### config.mk
export PLATFORM = asap7
export DESIGN_NAME = input_debouncer
export DESIGN_NICKNAME = d
export VERILOG_FILES = /design/src/rtl/input_debouncer_pkg.sv /design/src/rtl/input_debouncer_channel.sv /design/src/rtl/input_debouncer.sv
export SDC_FILE = /design/constraint.sdc
export NUM_CORES = 1
export LEC_CHECK = 0
export BUFFER_PORTS_ARGS = -buffer_cell BUFx2_ASAP7_75t_R
export CORE_MARGIN = 1
export CORE_UTILIZATION = 55
export CORNER = BC
export DETAILED_ROUTE_END_ITERATION = 8
export HOLD_SLACK_MARGIN = 8.0
export PLACE_DENSITY = 0.76
export SYNTH_ARGS = -nofsm -noshare
export SYNTH_HDL_FRONTEND = slang
export SYNTH_SLANG_ARGS = --single-unit
### constraint.sdc
# times in ps, capacitances in fF
create_clock -name clk -period 210 [get_ports clk]
set_input_delay 21 -clock clk [delete_from_list [all_inputs] [get_ports clk]]
set_output_delay 21 -clock clk [all_outputs]
set_load 0.5 [all_outputs]
### src/rtl/input_debouncer_pkg.sv
// Shared definitions for the KEY/SW input conditioning path: debounce FSM states
// and the default sample counts used by the board-level instances.
package input_debouncer_pkg;

  typedef enum logic [1:0] {
    S_LO    = 2'd0,
    S_LO2HI = 2'd1,
    S_HI    = 2'd2,
    S_HI2LO = 2'd3
  } debounce_state_t;

  // Sample counts at the 1 kHz strobe: 20 ms for push buttons, 10 ms for slide switches.
  localparam int DEBOUNCE_KEY_DEFAULT = 20;
  localparam int DEBOUNCE_SW_DEFAULT  = 10;

endpackage

### src/rtl/input_debouncer_channel.sv
// One input channel: 2-flop synchronizer followed by a debounce FSM that accepts a new
// level after DEBOUNCE_CNT consecutive strobe-qualified samples, with registered edge pulses.
module input_debouncer_channel
  import input_debouncer_pkg::*;
#(
  parameter int DEBOUNCE_CNT = DEBOUNCE_KEY_DEFAULT
) (
  input  logic clk,
  input  logic reset,
  input  logic en,
  input  logic din,
  output logic level,
  output logic pressed_pulse,
  output logic released_pulse
);

  localparam int              CW   = $clog2(DEBOUNCE_CNT + 1);
  localparam logic [CW-1:0]   LAST = CW'(DEBOUNCE_CNT - 1);

  debounce_state_t state;
  logic            sync1;
  logic            sync2;
  logic [CW-1:0]   cnt;

  always_ff @(posedge clk) begin
    if (reset) begin
      sync1          <= 1'b0;
      sync2          <= 1'b0;
      state          <= S_LO;
      cnt            <= '0;
      level          <= 1'b0;
      pressed_pulse  <= 1'b0;
      released_pulse <= 1'b0;
    end else begin
      sync1          <= din;
      sync2          <= sync1;
      pressed_pulse  <= 1'b0;
      released_pulse <= 1'b0;
      unique case (state)
        // The edge that first sees the new value counts as a sample when en is high.
        S_LO: begin
          if (sync2) begin
            if (en && (LAST == '0)) begin
              state         <= S_HI;
              level         <= 1'b1;
              pressed_pulse <= 1'b1;
              cnt           <= '0;
            end else begin
              state <= S_LO2HI;
              cnt   <= en ? CW'(1) : '0;
            end
          end
        end
        S_LO2HI: begin
          if (!sync2) begin
            state <= S_LO;
            cnt   <= '0;
          end else if (en) begin
            if (cnt == LAST) begin
              state         <= S_HI;
              level         <= 1'b1;
              pressed_pulse <= 1'b1;
              cnt           <= '0;
            end else begin
              cnt <= cnt + CW'(1);
            end
          end
        end
        S_HI: begin
          if (!sync2) begin
            if (en && (LAST == '0)) begin
              state          <= S_LO;
              level          <= 1'b0;
              released_pulse <= 1'b1;
              cnt            <= '0;
            end else begin
              state <= S_HI2LO;
              cnt   <= en ? CW'(1) : '0;
            end
          end
        end
        S_HI2LO: begin
          if (sync2) begin
            state <= S_HI;
            cnt   <= '0;
          end else if (en) begin
            if (cnt == LAST) begin
              state          <= S_LO;
              level          <= 1'b0;
              released_pulse <= 1'b1;
              cnt            <= '0;
            end else begin
              cnt <= cnt + CW'(1);
            end
          end
        end
        default: begin
          state <= S_LO;
          cnt   <= '0;
        end
      endcase
    end
  end

endmodule

### src/rtl/input_debouncer.sv
// Conditions raw DE1-SoC KEY/SW pins: polarity normalization then N independent
// synchronize-and-debounce channels producing a clean level and press/release pulses.
module input_debouncer
  import input_debouncer_pkg::*;
#(
  parameter int N            = 4,
  parameter int DEBOUNCE_CNT = DEBOUNCE_KEY_DEFAULT,
  parameter bit ACTIVE_LOW   = 1'b1
) (
  input  logic         clk,
  input  logic         reset,
  input  logic         en,
  input  logic [N-1:0] raw_in,
  output logic [N-1:0] level,
  output logic [N-1:0] pressed_pulse,
  output logic [N-1:0] released_pulse
);

  // After this XOR, 1 always means "asserted" regardless of pin polarity.
  logic [N-1:0] norm;
  assign norm = raw_in ^ {N{ACTIVE_LOW}};

  for (genvar i = 0; i < N; i++) begin : g_ch
    input_debouncer_channel #(
      .DEBOUNCE_CNT(DEBOUNCE_CNT)
    ) u_ch (
      .clk           (clk),
      .reset         (reset),
      .en            (en),
      .din           (norm[i]),
      .level         (level[i]),
      .pressed_pulse (pressed_pulse[i]),
      .released_pulse(released_pulse[i])
    );
  end

endmodule

==> metrics.txt, run 1 <==
status=finished, final reports clean; minimum setup slack after placement=42.5 ps; placer congestion estimate=0.601; via count=2354; largest family of logic cells by synthesized area=simple AND/OR/NAND/NOR gates; Initial DRC Count=56; Syn. warnings=1; I/O Pins=19; # hold bufs at CTS=13; DP HPWL=361 microns; worst hold-check path type=in -> reg; first-pass GRT wire length=872 microns; static leakage=22.9 nW; commonest non-fill, non-tap cell in the layout=DFFHQNx1; WHS Path Cells=5; Post-Layout Cell Count=350; post-synthesis register bit count=48; starting density of the core=56.6%; largest area contributor in the netlist=DFFHQNx1; Skew-Pair Late Insertion Delay=43 ps; max cap viols=0; Layout Nets=298; Inserted Diodes=0; post-cts sizing count=0; Clock transition at path regs=35 ps; CTS tree=built; Layout area overhead=9.51%; PortBufs=18; drt wl/cell=1.51 microns; vias per cell=6.73; compound-cell area share of the yosys netlist=19.4%; Netlist cell types=30; post-synth top area share=39.5%; crit path max fanout=8; share of cells above drive strength 1=30.8%; period utilization=80.5%; cell area power density=16500 nW/um^2; H-tree depth=2; Relative slew margins=72.2%; RSZ-0062 raised after global routing=no; Root Buffer=BUFx2; Arr. time, crit path=206 ps; Slew Limit Fails=0; stages on the worst setup path=4; Post-Place Cells=329; CP delay by family, top=flip-flops; Worst-Margin Slew=89.1 ps; Final ANT Viol Nets=0; WP data required=247 ps; sum of negative setup slack=0 ps; crit path capture type=flop; main area contributors after synthesis=DFFHQNx1, OA211x2, AND3x1, NOR2x1, INVx1; largest net degree at the start of global routing=20; maximum clock rate=5920 MHz; die outline area=100 sq um; Max Buffers Root-to-Sink=2; synthesized area=35.4 sq um; PnR worst setup slack=41.0 ps; CTS sink cnt=48; worst-path cell with the longest stage delay=DFFHQNx1; die height=10.0 microns; Avg Inst Size Synth=0.129 sq um; vias in the first global route=2131; r2r worst-path depth=4; global route overflow=0; xor/xnor share of the synthesized area=4.53%; total CTS buffers=5; die width=10.0 microns; Simple-Gate Fraction of Synth Area=25.4%; routed wire length=527 microns; Placeable Area=62.6 sq um; most frequent cells in the layout=DFFHQNx1, INVx1, BUFx2; Setup Buffers After CTS=0; synthesized-area fraction occupied by adder cells=0%; Fillers=284; CP max stage delay=53 ps; total power=641 uW; IR drop worst, VDD=5.71 mV; GRT Overall Usage=6.62%; Mapped Cells=275; critical-path cell list=XNOR2x2 -> NOR2x1 -> AND4x1 -> OA31x2; final setup vio count=0; Post-Syn Nets=282; post-route minimum period=169 ps; First-pass DRT Iterations=3; post-synthesis sequential area ratio=39.5%; Fin Hold WS=14.5 ps; Row Count=29; final hold violations=0; Post-Route Skew=4.58 ps; startpoint class of the critical path=flop; DRC=0; number of buffers and inverters on the critical path=0; Crit Path Category=reg -> reg
## cell type report
type,instances,area [sq um],area share [%]
flip-flops and latches,48,14.0,36.1
clock inverters,2,0.190,0.489
clock buffers,6,0.802,2.07
multi-input cells,159,17.5,45.1
well taps,58,1.69,4.36
inverters,42,1.90,4.89
repair buffers,35,2.73,7.03
## logic make-up (layout without fill, tap and decap cells)
family	Yosys count	after routing
AOI/OAI and AO/OA	53	53
xor gates and xnor gates	10	10
buffers and inverters	68	85
DFF	48	48
and+or+nand+nor	96	96
## Yosys cell counts, drive strengths merged
| master | instances |
|---|---|
| AND2 | 8 |
| AND3 | 21 |
| AND4 | 17 |
| AND5 | 2 |
| AO21 | 9 |
| AO211 | 3 |
| AO221 | 2 |
| AO31 | 1 |
| AO32 | 7 |
| AOI21 | 1 |
| AOI211 | 3 |
| AOI221 | 1 |
| BUF | 26 |
| DFFHQN | 48 |
| INV | 42 |
| NAND2 | 3 |
| NOR2 | 21 |
| NOR3 | 1 |
| OA21 | 2 |
| OA211 | 19 |
| OA31 | 2 |
| OAI21 | 3 |
| OR2 | 1 |
| OR3 | 13 |
| OR4 | 3 |
| OR5 | 6 |
| XNOR2 | 7 |
| XOR2 | 3 |
## final timing paths
path	endpoint	start	slack (ps)
worst max register to register	g_ch[0].u_ch.cnt[3]	g_ch[0].u_ch.state[1]	41
worst min-delay path	g_ch[2].u_ch.sync1	raw_in[2]	14
worst max-delay path	g_ch[0].u_ch.cnt[3]	g_ch[0].u_ch.state[1]	41
worst min register to register	g_ch[0].u_ch.sync2	g_ch[0].u_ch.sync1	33
## per-layer routing
metal / global-route usage [%] / routed length, microns / up-vias
M6: 0 / 0 / 0
M1: - / - / 988
M3: 12.6 / 252 / 120
M5: 2.13 / 10 / 0
M4: 2.69 / 49 / 14
M2: 14.9 / 214 / 1232
M7: 0 / 0 / -
## where the power goes
group	internal [mW]	leakage [nW]	switching, mW
registers	0.352	7.88	0.00626
logic	0.0279	14.2	0.0281
clock network	0.104	0.821	0.123
## through the flow
| step | util, % | instance area, sq um |
|---|---|---|
| 6_report | 62.0 | 38.8 |
| 5_1_grt | 62.0 | 38.8 |
| 4_1_cts | 62.0 | 38.8 |
| 3_5_place_dp | 58.9 | 36.8 |
| 3_3_place_gp | 58.9 | 36.8 |
| 2_1_floorplan | - | 35.4 |
## state kept, by name, summed over array words and instances, names as in the netlist
register / flops
g_ch.u_ch.pressed_pulse: 4
g_ch.u_ch.level: 4
g_ch.u_ch.sync2: 4
g_ch.u_ch.sync1: 4
g_ch.u_ch.state: 8
g_ch.u_ch.released_pulse: 4
g_ch.u_ch.cnt: 20
## worst register-to-register path: cells and delay by family, from the launching register on
kind / cells / stage delay, ps
simple gates: 2 / 51
xor+xnor: 1 / 38
flops: 1 / 53
compound gates: 1 / 22
No activity file was read; power rests on OpenSTA's default activity.
==> run 2: changes to the inputs <==
ABC_AREA = 1   (was default)
PLACE_DENSITY = 0.75   (was 0.76)
clock period = 160 ps   (was 210 ps; I/O delays follow)
==> run 2 against run 1 <==
Compared with the run above:
- utilization is 1.8 points higher
- highest routed layer unchanged
- die area up 3.7%
- area after synthesis up 4.7%
- critical path type unchanged
- fmax is 9.9% higher
- first-iteration DRC count shrank 75%
- hold slack got worse by 3.7 ps
- largest power group unchanged
- global-route usage is 0.14 points higher
- critical path depth is 2 higher
- sequential power increased by 29%
- clock skew is 1.3 ps lower
- sequential cell count unchanged
==> metrics.txt, run 2 <==
global route overflow=0 (unchanged); CP max stage delay=50 ps (-3 ps); placer congestion estimate=0.522 (-13%); WP data required=193 ps (-54 ps); Layout area overhead=13.6%; crit path capture type=flop; FFs w/ async S/R, synth=0% (unchanged); Power Internal=557 uW (+15%); Most used DFF post-synth=DFFHQNx1; RSZ-0062 raised after global routing=no; synthesized area=37.1 sq um (+4.7%); I/O Pins=19 (unchanged); Placeable Area=66.0 sq um (+5.5%); cell area power density=17600 nW/um^2 (+6.4%); status=finished, final reports clean; largest area contributor in the netlist=DFFHQNx1; share of cells above drive strength 1=31.9% (+1.1 points); Final ANT Viol Nets=0 (unchanged); first-pass GRT wire length=912 microns (+4.6%); max reg flops=20 (unchanged); Clk pwr share=28.8% (-6.6 points); Fillers=360 (+27%); max cap viols=0 (unchanged); total CTS buffers=5 (unchanged); main area contributors after synthesis=DFFHQNx1, NOR2x1, NAND2x1, INVx1, AOI21x1; Crit Path Category=reg -> reg; post-route minimum period=154 ps (-15.2 ps); Root Buffer=BUFx2; R2R Setup Slk=6 ps (-35 ps); Switch Pwr=184 uW (+17%); crit path max fanout=5 (-3); worst reg2reg path startpoint=g_ch[0].u_ch.sync2; DP Area=40.3 sq um (+9.5%); top flop regs=g_ch.u_ch.cnt: 20 flops, g_ch.u_ch.state: 8 flops; starting density of the core=56.1% (-0.46 points); worst-path cell with the longest stage delay=DFFHQNx1; PnR worst setup slack=6.21 ps (-34.8 ps); Post-Syn Nets=300 (+6.4%); minimum setup slack after placement=4.75 ps (-37.7 ps); most frequent cells in the layout=DFFHQNx1, INVx1, NOR2x1, BUFx2, NAND2x1; Worst-Margin Slew=50.7 ps (-38.4 ps); Inserted Diodes=0 (unchanged); Row Count=30 (+3.4%); post-layout util=63.8% (+1.8 points); PortBufs=18 (unchanged); Fin Hold WS=10.8 ps (-3.70 ps); Arr. time, crit path=187 ps (-19 ps); post-synthesis register bit count=48 (unchanged); Initial DRC Count=14 (-75%); final setup vio count=0 (unchanged); Slew Limit Fails=0 (unchanged); DP HPWL=386 microns (+7.0%); Layout Nets=341 (+14%); commonest non-fill, non-tap cell in the layout=DFFHQNx1; die outline area=104 sq um (+3.7%); Clock transition at path regs=30 ps (-5 ps); most frequent cell after synthesis=DFFHQNx1; CTS tree=built; post-synthesis sequential area ratio=37.8% (-1.8 points); final hold violations=0 (unchanged); CTS sink cnt=48 (unchanged); Post-Layout Cell Count=395 (+13%); total power=741 uW (+16%); Relative slew margins=84.2% (+12 points); combinational power share=8.9% (+0.2 points); Syn. warnings=1 (unchanged); most instantiated cells after synthesis=DFFHQNx1, INVx1, NOR2x1; post-synth top area share=37.8% (-1.8 points); vias per cell=5.71 (-15%); die width=10.2 microns (+1.9%); CP most frequent cell=NAND2x1; First-pass DRT Iterations=3 (unchanged); final non-filler cell area=42.1 sq um (+8.6%); switching share of power=24.8% (+0.26 points); Avg Inst Size Synth=0.127 sq um (-1.7%); via count=2255 (-4.2%); sum of negative setup slack=0 ps (unchanged); startpoint class of the critical path=flop; largest net degree at the start of global routing=25 (+25%); Netlist cell types=26 (-13%); register area=14.0 sq um (unchanged); largest register by flop count=g_ch.u_ch.cnt; static leakage=25.8 nW (+13%); DRC=0 (unchanged); period utilization=96.1% (+16 points); worst hold-check path type=in -> reg; IR drop worst, VDD=4.06 mV (-29%); Flop pwr share=62.2% (+6.4 points); Mapped Cells=293 (+6.5%); GRT Overall Usage=6.77% (+0.14 points); maximum clock rate=6500 MHz (+9.9%); die height=10.2 microns (+1.9%); Max Buffers Root-to-Sink=2 (unchanged); H-tree depth=2 (unchanged); Post-Place Cells=372 (+13%); vias in the first global route=2208 (+3.6%); critical-path cell list=INVx1 -> NAND2x1 -> NAND2x1 -> NOR2x1 -> AND2x2 -> OA21x2; area of the multi-input gates=19.3 sq um (+11%); Skew-Pair Late Insertion Delay=41 ps (-2 ps); Post-Route Skew=3.25 ps (-1.33 ps); routed wire length=507 microns (-3.8%); drt wl/cell=1.28 microns (-15%); Worst Setup SP=g_ch[0].u_ch.sync2; hold_sp=reset
[run 2: cell families after synthesis]
family          share of synthesized area (%)
xor+xnor                                 3.46
simple gates                             31.2
buf+inv                                  10.3
compound gates                           17.3
flops                                    37.8
[run 2: layout make-up]
class                           instances  area share (%)
Multi-Input combinational cell        179            45.8
Sequential cell                        48            33.2
Timing Repair Buffer                   52            9.97
Inverter                               48            5.33
Tap cell                               60            4.15
Clock buffer                            8            1.49
[run 2: power by group through the flow]
stage | Clock, mW | Combinational, mW | Sequential, mW
after floorplan | 0 | 0.0473 | 0.479
after global placement | 0 | 0.0580 | 0.479
after detailed placement | 0 | 0.0583 | 0.479
after CTS | 0.219 | 0.0658 | 0.461
after global routing | 0.232 | 0.0693 | 0.462
final | 0.214 | 0.0662 | 0.461
[run 2: layer usage]
metal  vias to the layer above  global-route usage [%]  wire length, microns  share of wire, %
M1                         995                       -                     -                 -
M4                          15                    2.24                    26               5.1
M5                           0                    1.88                    13               2.6
M3                          45                    13.8                   259                51
M2                        1200                    14.9                   208                41
M7                           -                       0                     0                 0
M6                           0                       0                     0                 0
[run 2: final timing paths]
check | to | depth (start not counted)
worst max-delay path | g_ch[0].u_ch.cnt[1] | 6
worst min-delay path | g_ch[1].u_ch.cnt[2] | 4
worst max register to register | g_ch[0].u_ch.cnt[1] | 6
worst min register to register | g_ch[1].u_ch.sync2 | 1
[run 2: worst max-delay path: cells and delay by family, from the launching register on]
family	cells	cell delay [ps]
AOI/OAI and AO/OA	1	15
buffers and inverters	1	13
DFF	1	50
and+or+nand+nor	4	68
[run 2: what timing repair did]
| item | 4_1_cts | 5_1_grt |
|---|---|---|
| endpoints found under the setup margin | 0 | 3 |
| resized for setup | 0 | 1 |
| setup buffers | 0 | 1 |
| endpoints found under the hold margin | 9 | 0 |
| hold buffers | 14 | 0 |
==> run 3: changes to the inputs <==
SYNTH_HIERARCHICAL = 1   (was default)
SYNTH_MINIMUM_KEEP_SIZE = 0   (was default)
==> run 3 against run 2 <==
Compared with the run above:
- area after synthesis increased by 4.4%
- cell area increased by 5.1%
- global-route usage decreased by 0.20 points
- combinational power increased by 8.2%
- fmax increased by 4.4%
- critical path type unchanged
- wire length increased by 5.5%
- sequential share of layout area decreased by 1.6 points
- largest power group unchanged
- utilization increased by 1.9 points
- synthesized cell count increased by 5.1%
==> metrics.txt, run 3 <==
Max Buffers Root-to-Sink=2 (unchanged); final setup vio count=0 (unchanged); CTS sink cnt=48 (unchanged); FFs w/ async S/R, synth=0% (unchanged); most frequent cells in the layout=DFFHQNx1, INVx1, NOR2x1; vias per cell=5.63 (-1.4%); post-synthesis sequential area ratio=36.1% (-1.6 points); total power=777 uW (+4.9%); GRT Overall Usage=6.57% (-0.20 points); Final ANT Viol Nets=0 (unchanged); placer congestion estimate=0.533 (+2.2%); post-route minimum period=147 ps (-6.52 ps); starting density of the core=57.5% (+1.4 points); share of cells above drive strength 1=40.3% (+8.3 points); static leakage=27.4 nW (+6.0%); Worst-Margin Slew=43.5 ps (-7.20 ps); Relative slew margins=86.4% (+2.2 points); Netlist cell types=21 (-19%); minimum setup slack after placement=11.8 ps (+7.10 ps); IR drop worst, VDD=6.67 mV (+64%); crit path capture type=flop; top flop regs=g_ch.u_ch/cnt: 20 flops, g_ch.u_ch/state: 8 flops; period utilization=92.0% (-4.1 points); DP HPWL=413 microns (+6.8%); First-pass DRT Iterations=2 (-1); PortBufs=18 (unchanged); Arr. time, crit path=180 ps (-7 ps); die width=10.4 microns (+1.8%); max cap viols=0 (unchanged); Row Count=30 (unchanged); cell area power density=17600 nW/um^2 (-0.10%); PnR worst setup slack=12.7 ps (+6.52 ps); largest register by flop count=g_ch.u_ch/cnt; I/O Pins=19 (unchanged); post-synthesis register bit count=48 (unchanged); max reg flops=20 (unchanged); post-cts sizing count=0 (unchanged); WP data required=193 ps (about the same); crit path max fanout=4 (-1); Inserted Diodes=0 (unchanged); most frequent cell after synthesis=DFFHQNx1; routed wire length=535 microns (+5.5%); RSZ-0062 raised after global routing=no; DRC=0 (unchanged); top sig layer=M5; first-pass GRT wire length=950 microns (+4.2%); M4 wire len=34 microns (+31%); status=finished, final reports clean; Root Buffer=BUFx2; largest area contributor in the netlist=DFFHQNx1; Layout area overhead=14.3%; startpoint class of the critical path=flop; die outline area=108 sq um (+3.6%); sum of negative setup slack=0 ps (unchanged); Most used DFF post-synth=DFFHQNx1; CTS tree=built; Placeable Area=67.4 sq um (+2.0%); Mapped Cells=308 (+5.1%); most instantiated cells after synthesis=DFFHQNx1, INVx1, NOR2x1; Initial DRC Count=32 (+18); maximum clock rate=6790 MHz (+4.4%); M3 routed WL=261 microns (+0.77%); largest net degree at the start of global routing=15 (-40%); DRT M2 WL=229 microns (+10%); global route overflow=0 (unchanged); via count=2335 (+3.5%); Syn. warnings=36 (+35); commonest non-fill, non-tap cell in the layout=DFFHQNx1; Post-Syn Nets=315 (+5.0%); Slew Limit Fails=0 (unchanged); H-tree depth=2 (unchanged); Clock transition at path regs=33 ps (+3 ps); die height=10.4 microns (+1.8%); post-synth top area share=36.1% (-1.6 points); vias in the first global route=2282 (+3.4%); worst hold-check path type=in -> reg; drt wl/cell=1.29 microns (+0.44%); Post-Route Skew=4.34 ps (+1.09 ps); Avg Inst Size Synth=0.126 sq um (-0.64%); Layout Nets=361 (+5.9%); Crit Path Category=reg -> reg; final hold violations=0 (unchanged); main area contributors after synthesis=DFFHQNx1, NOR2x1, NAND2x1, AOI21x1, OA21x2; synthesized area=38.7 sq um (+4.4%); total CTS buffers=5 (unchanged); Skew-Pair Late Insertion Delay=41 ps (about the same)
[run 3: path summary, 6_finish.rpt]
kind                                           from               endpoint  slack, ps  cells past startpoint
worst max-delay path            g_ch[1].u_ch/cnt[3]  g_ch[1].u_ch/state[0]         13                      4
worst min-delay path                      raw_in[3]     g_ch[3].u_ch/sync1         10                      5
worst max register to register  g_ch[1].u_ch/cnt[3]  g_ch[1].u_ch/state[0]         13                      4
worst min register to register   g_ch[0].u_ch/sync1     g_ch[0].u_ch/sync2         32                      1
[run 3: repair_timing]
action | CTS | global route
hold buffers | 10 | 1
endpoints found under the hold margin | 7 | 1
setup buffers | 0 | 0
[run 3: metal layers]
layer,up-vias,global-route usage (%)
M5,0,1.51
M3,73,13.0
M1,1039,-
M2,1215,15.0
M6,0,0
M7,-,0
M4,8,2.19
[run 3: worst max-delay path, stage by stage, from the launching register on]
cell	delay, ps
DFFHQNx1	52
NAND3x1	32
NOR3x2	26
INVx2	8
AND3x2	19
[run 3: metrics by stage]
step	hold slack (ps)	instance area, sq um	std cells	util, %
global placement	32.9	42.7	396	63.4
floorplan	20.8	38.7	308	-
finish	10.2	44.3	415	65.7
CTS	8.58	44.2	414	65.6
detailed placement	33.1	42.7	396	63.4
global route	8.00	44.3	415	65.7
[run 3: area by class of cell]
cell class / instances / area (sq um)
sequential: 48 / 14.0
tap: 60 / 1.75
timing repair buffer: 43 / 3.34
inverter: 60 / 3.03
multi-input combinational: 196 / 21.4
fill: 364 / 23.1
clock buffer: 7 / 0.671
clock inverter: 1 / 0.0729
[run 3: kinds of logic (layout without fill, tap and decap cells)]
| group | Yosys count | count (layout) | share of synthesized area [%] |
|---|---|---|---|
| and+or+nand+nor | 128 | 128 | 36.6 |
| buffers and inverters | 64 | 111 | 8.58 |
| xor gates and xnor gates | 4 | 4 | 1.66 |
| AOI/OAI and AO/OA | 64 | 64 | 17.0 |
| DFF | 48 | 48 | 36.1 |
[run 3: report_power, final]
group / switching, mW / leakage, nW / internal (mW)
clock: 0.150 / 0.538 / 0.0968
sequential: 0.00436 / 7.88 / 0.455
combinational: 0.0407 / 19.0 / 0.0309
total: 0.195 / 27.4 / 0.583
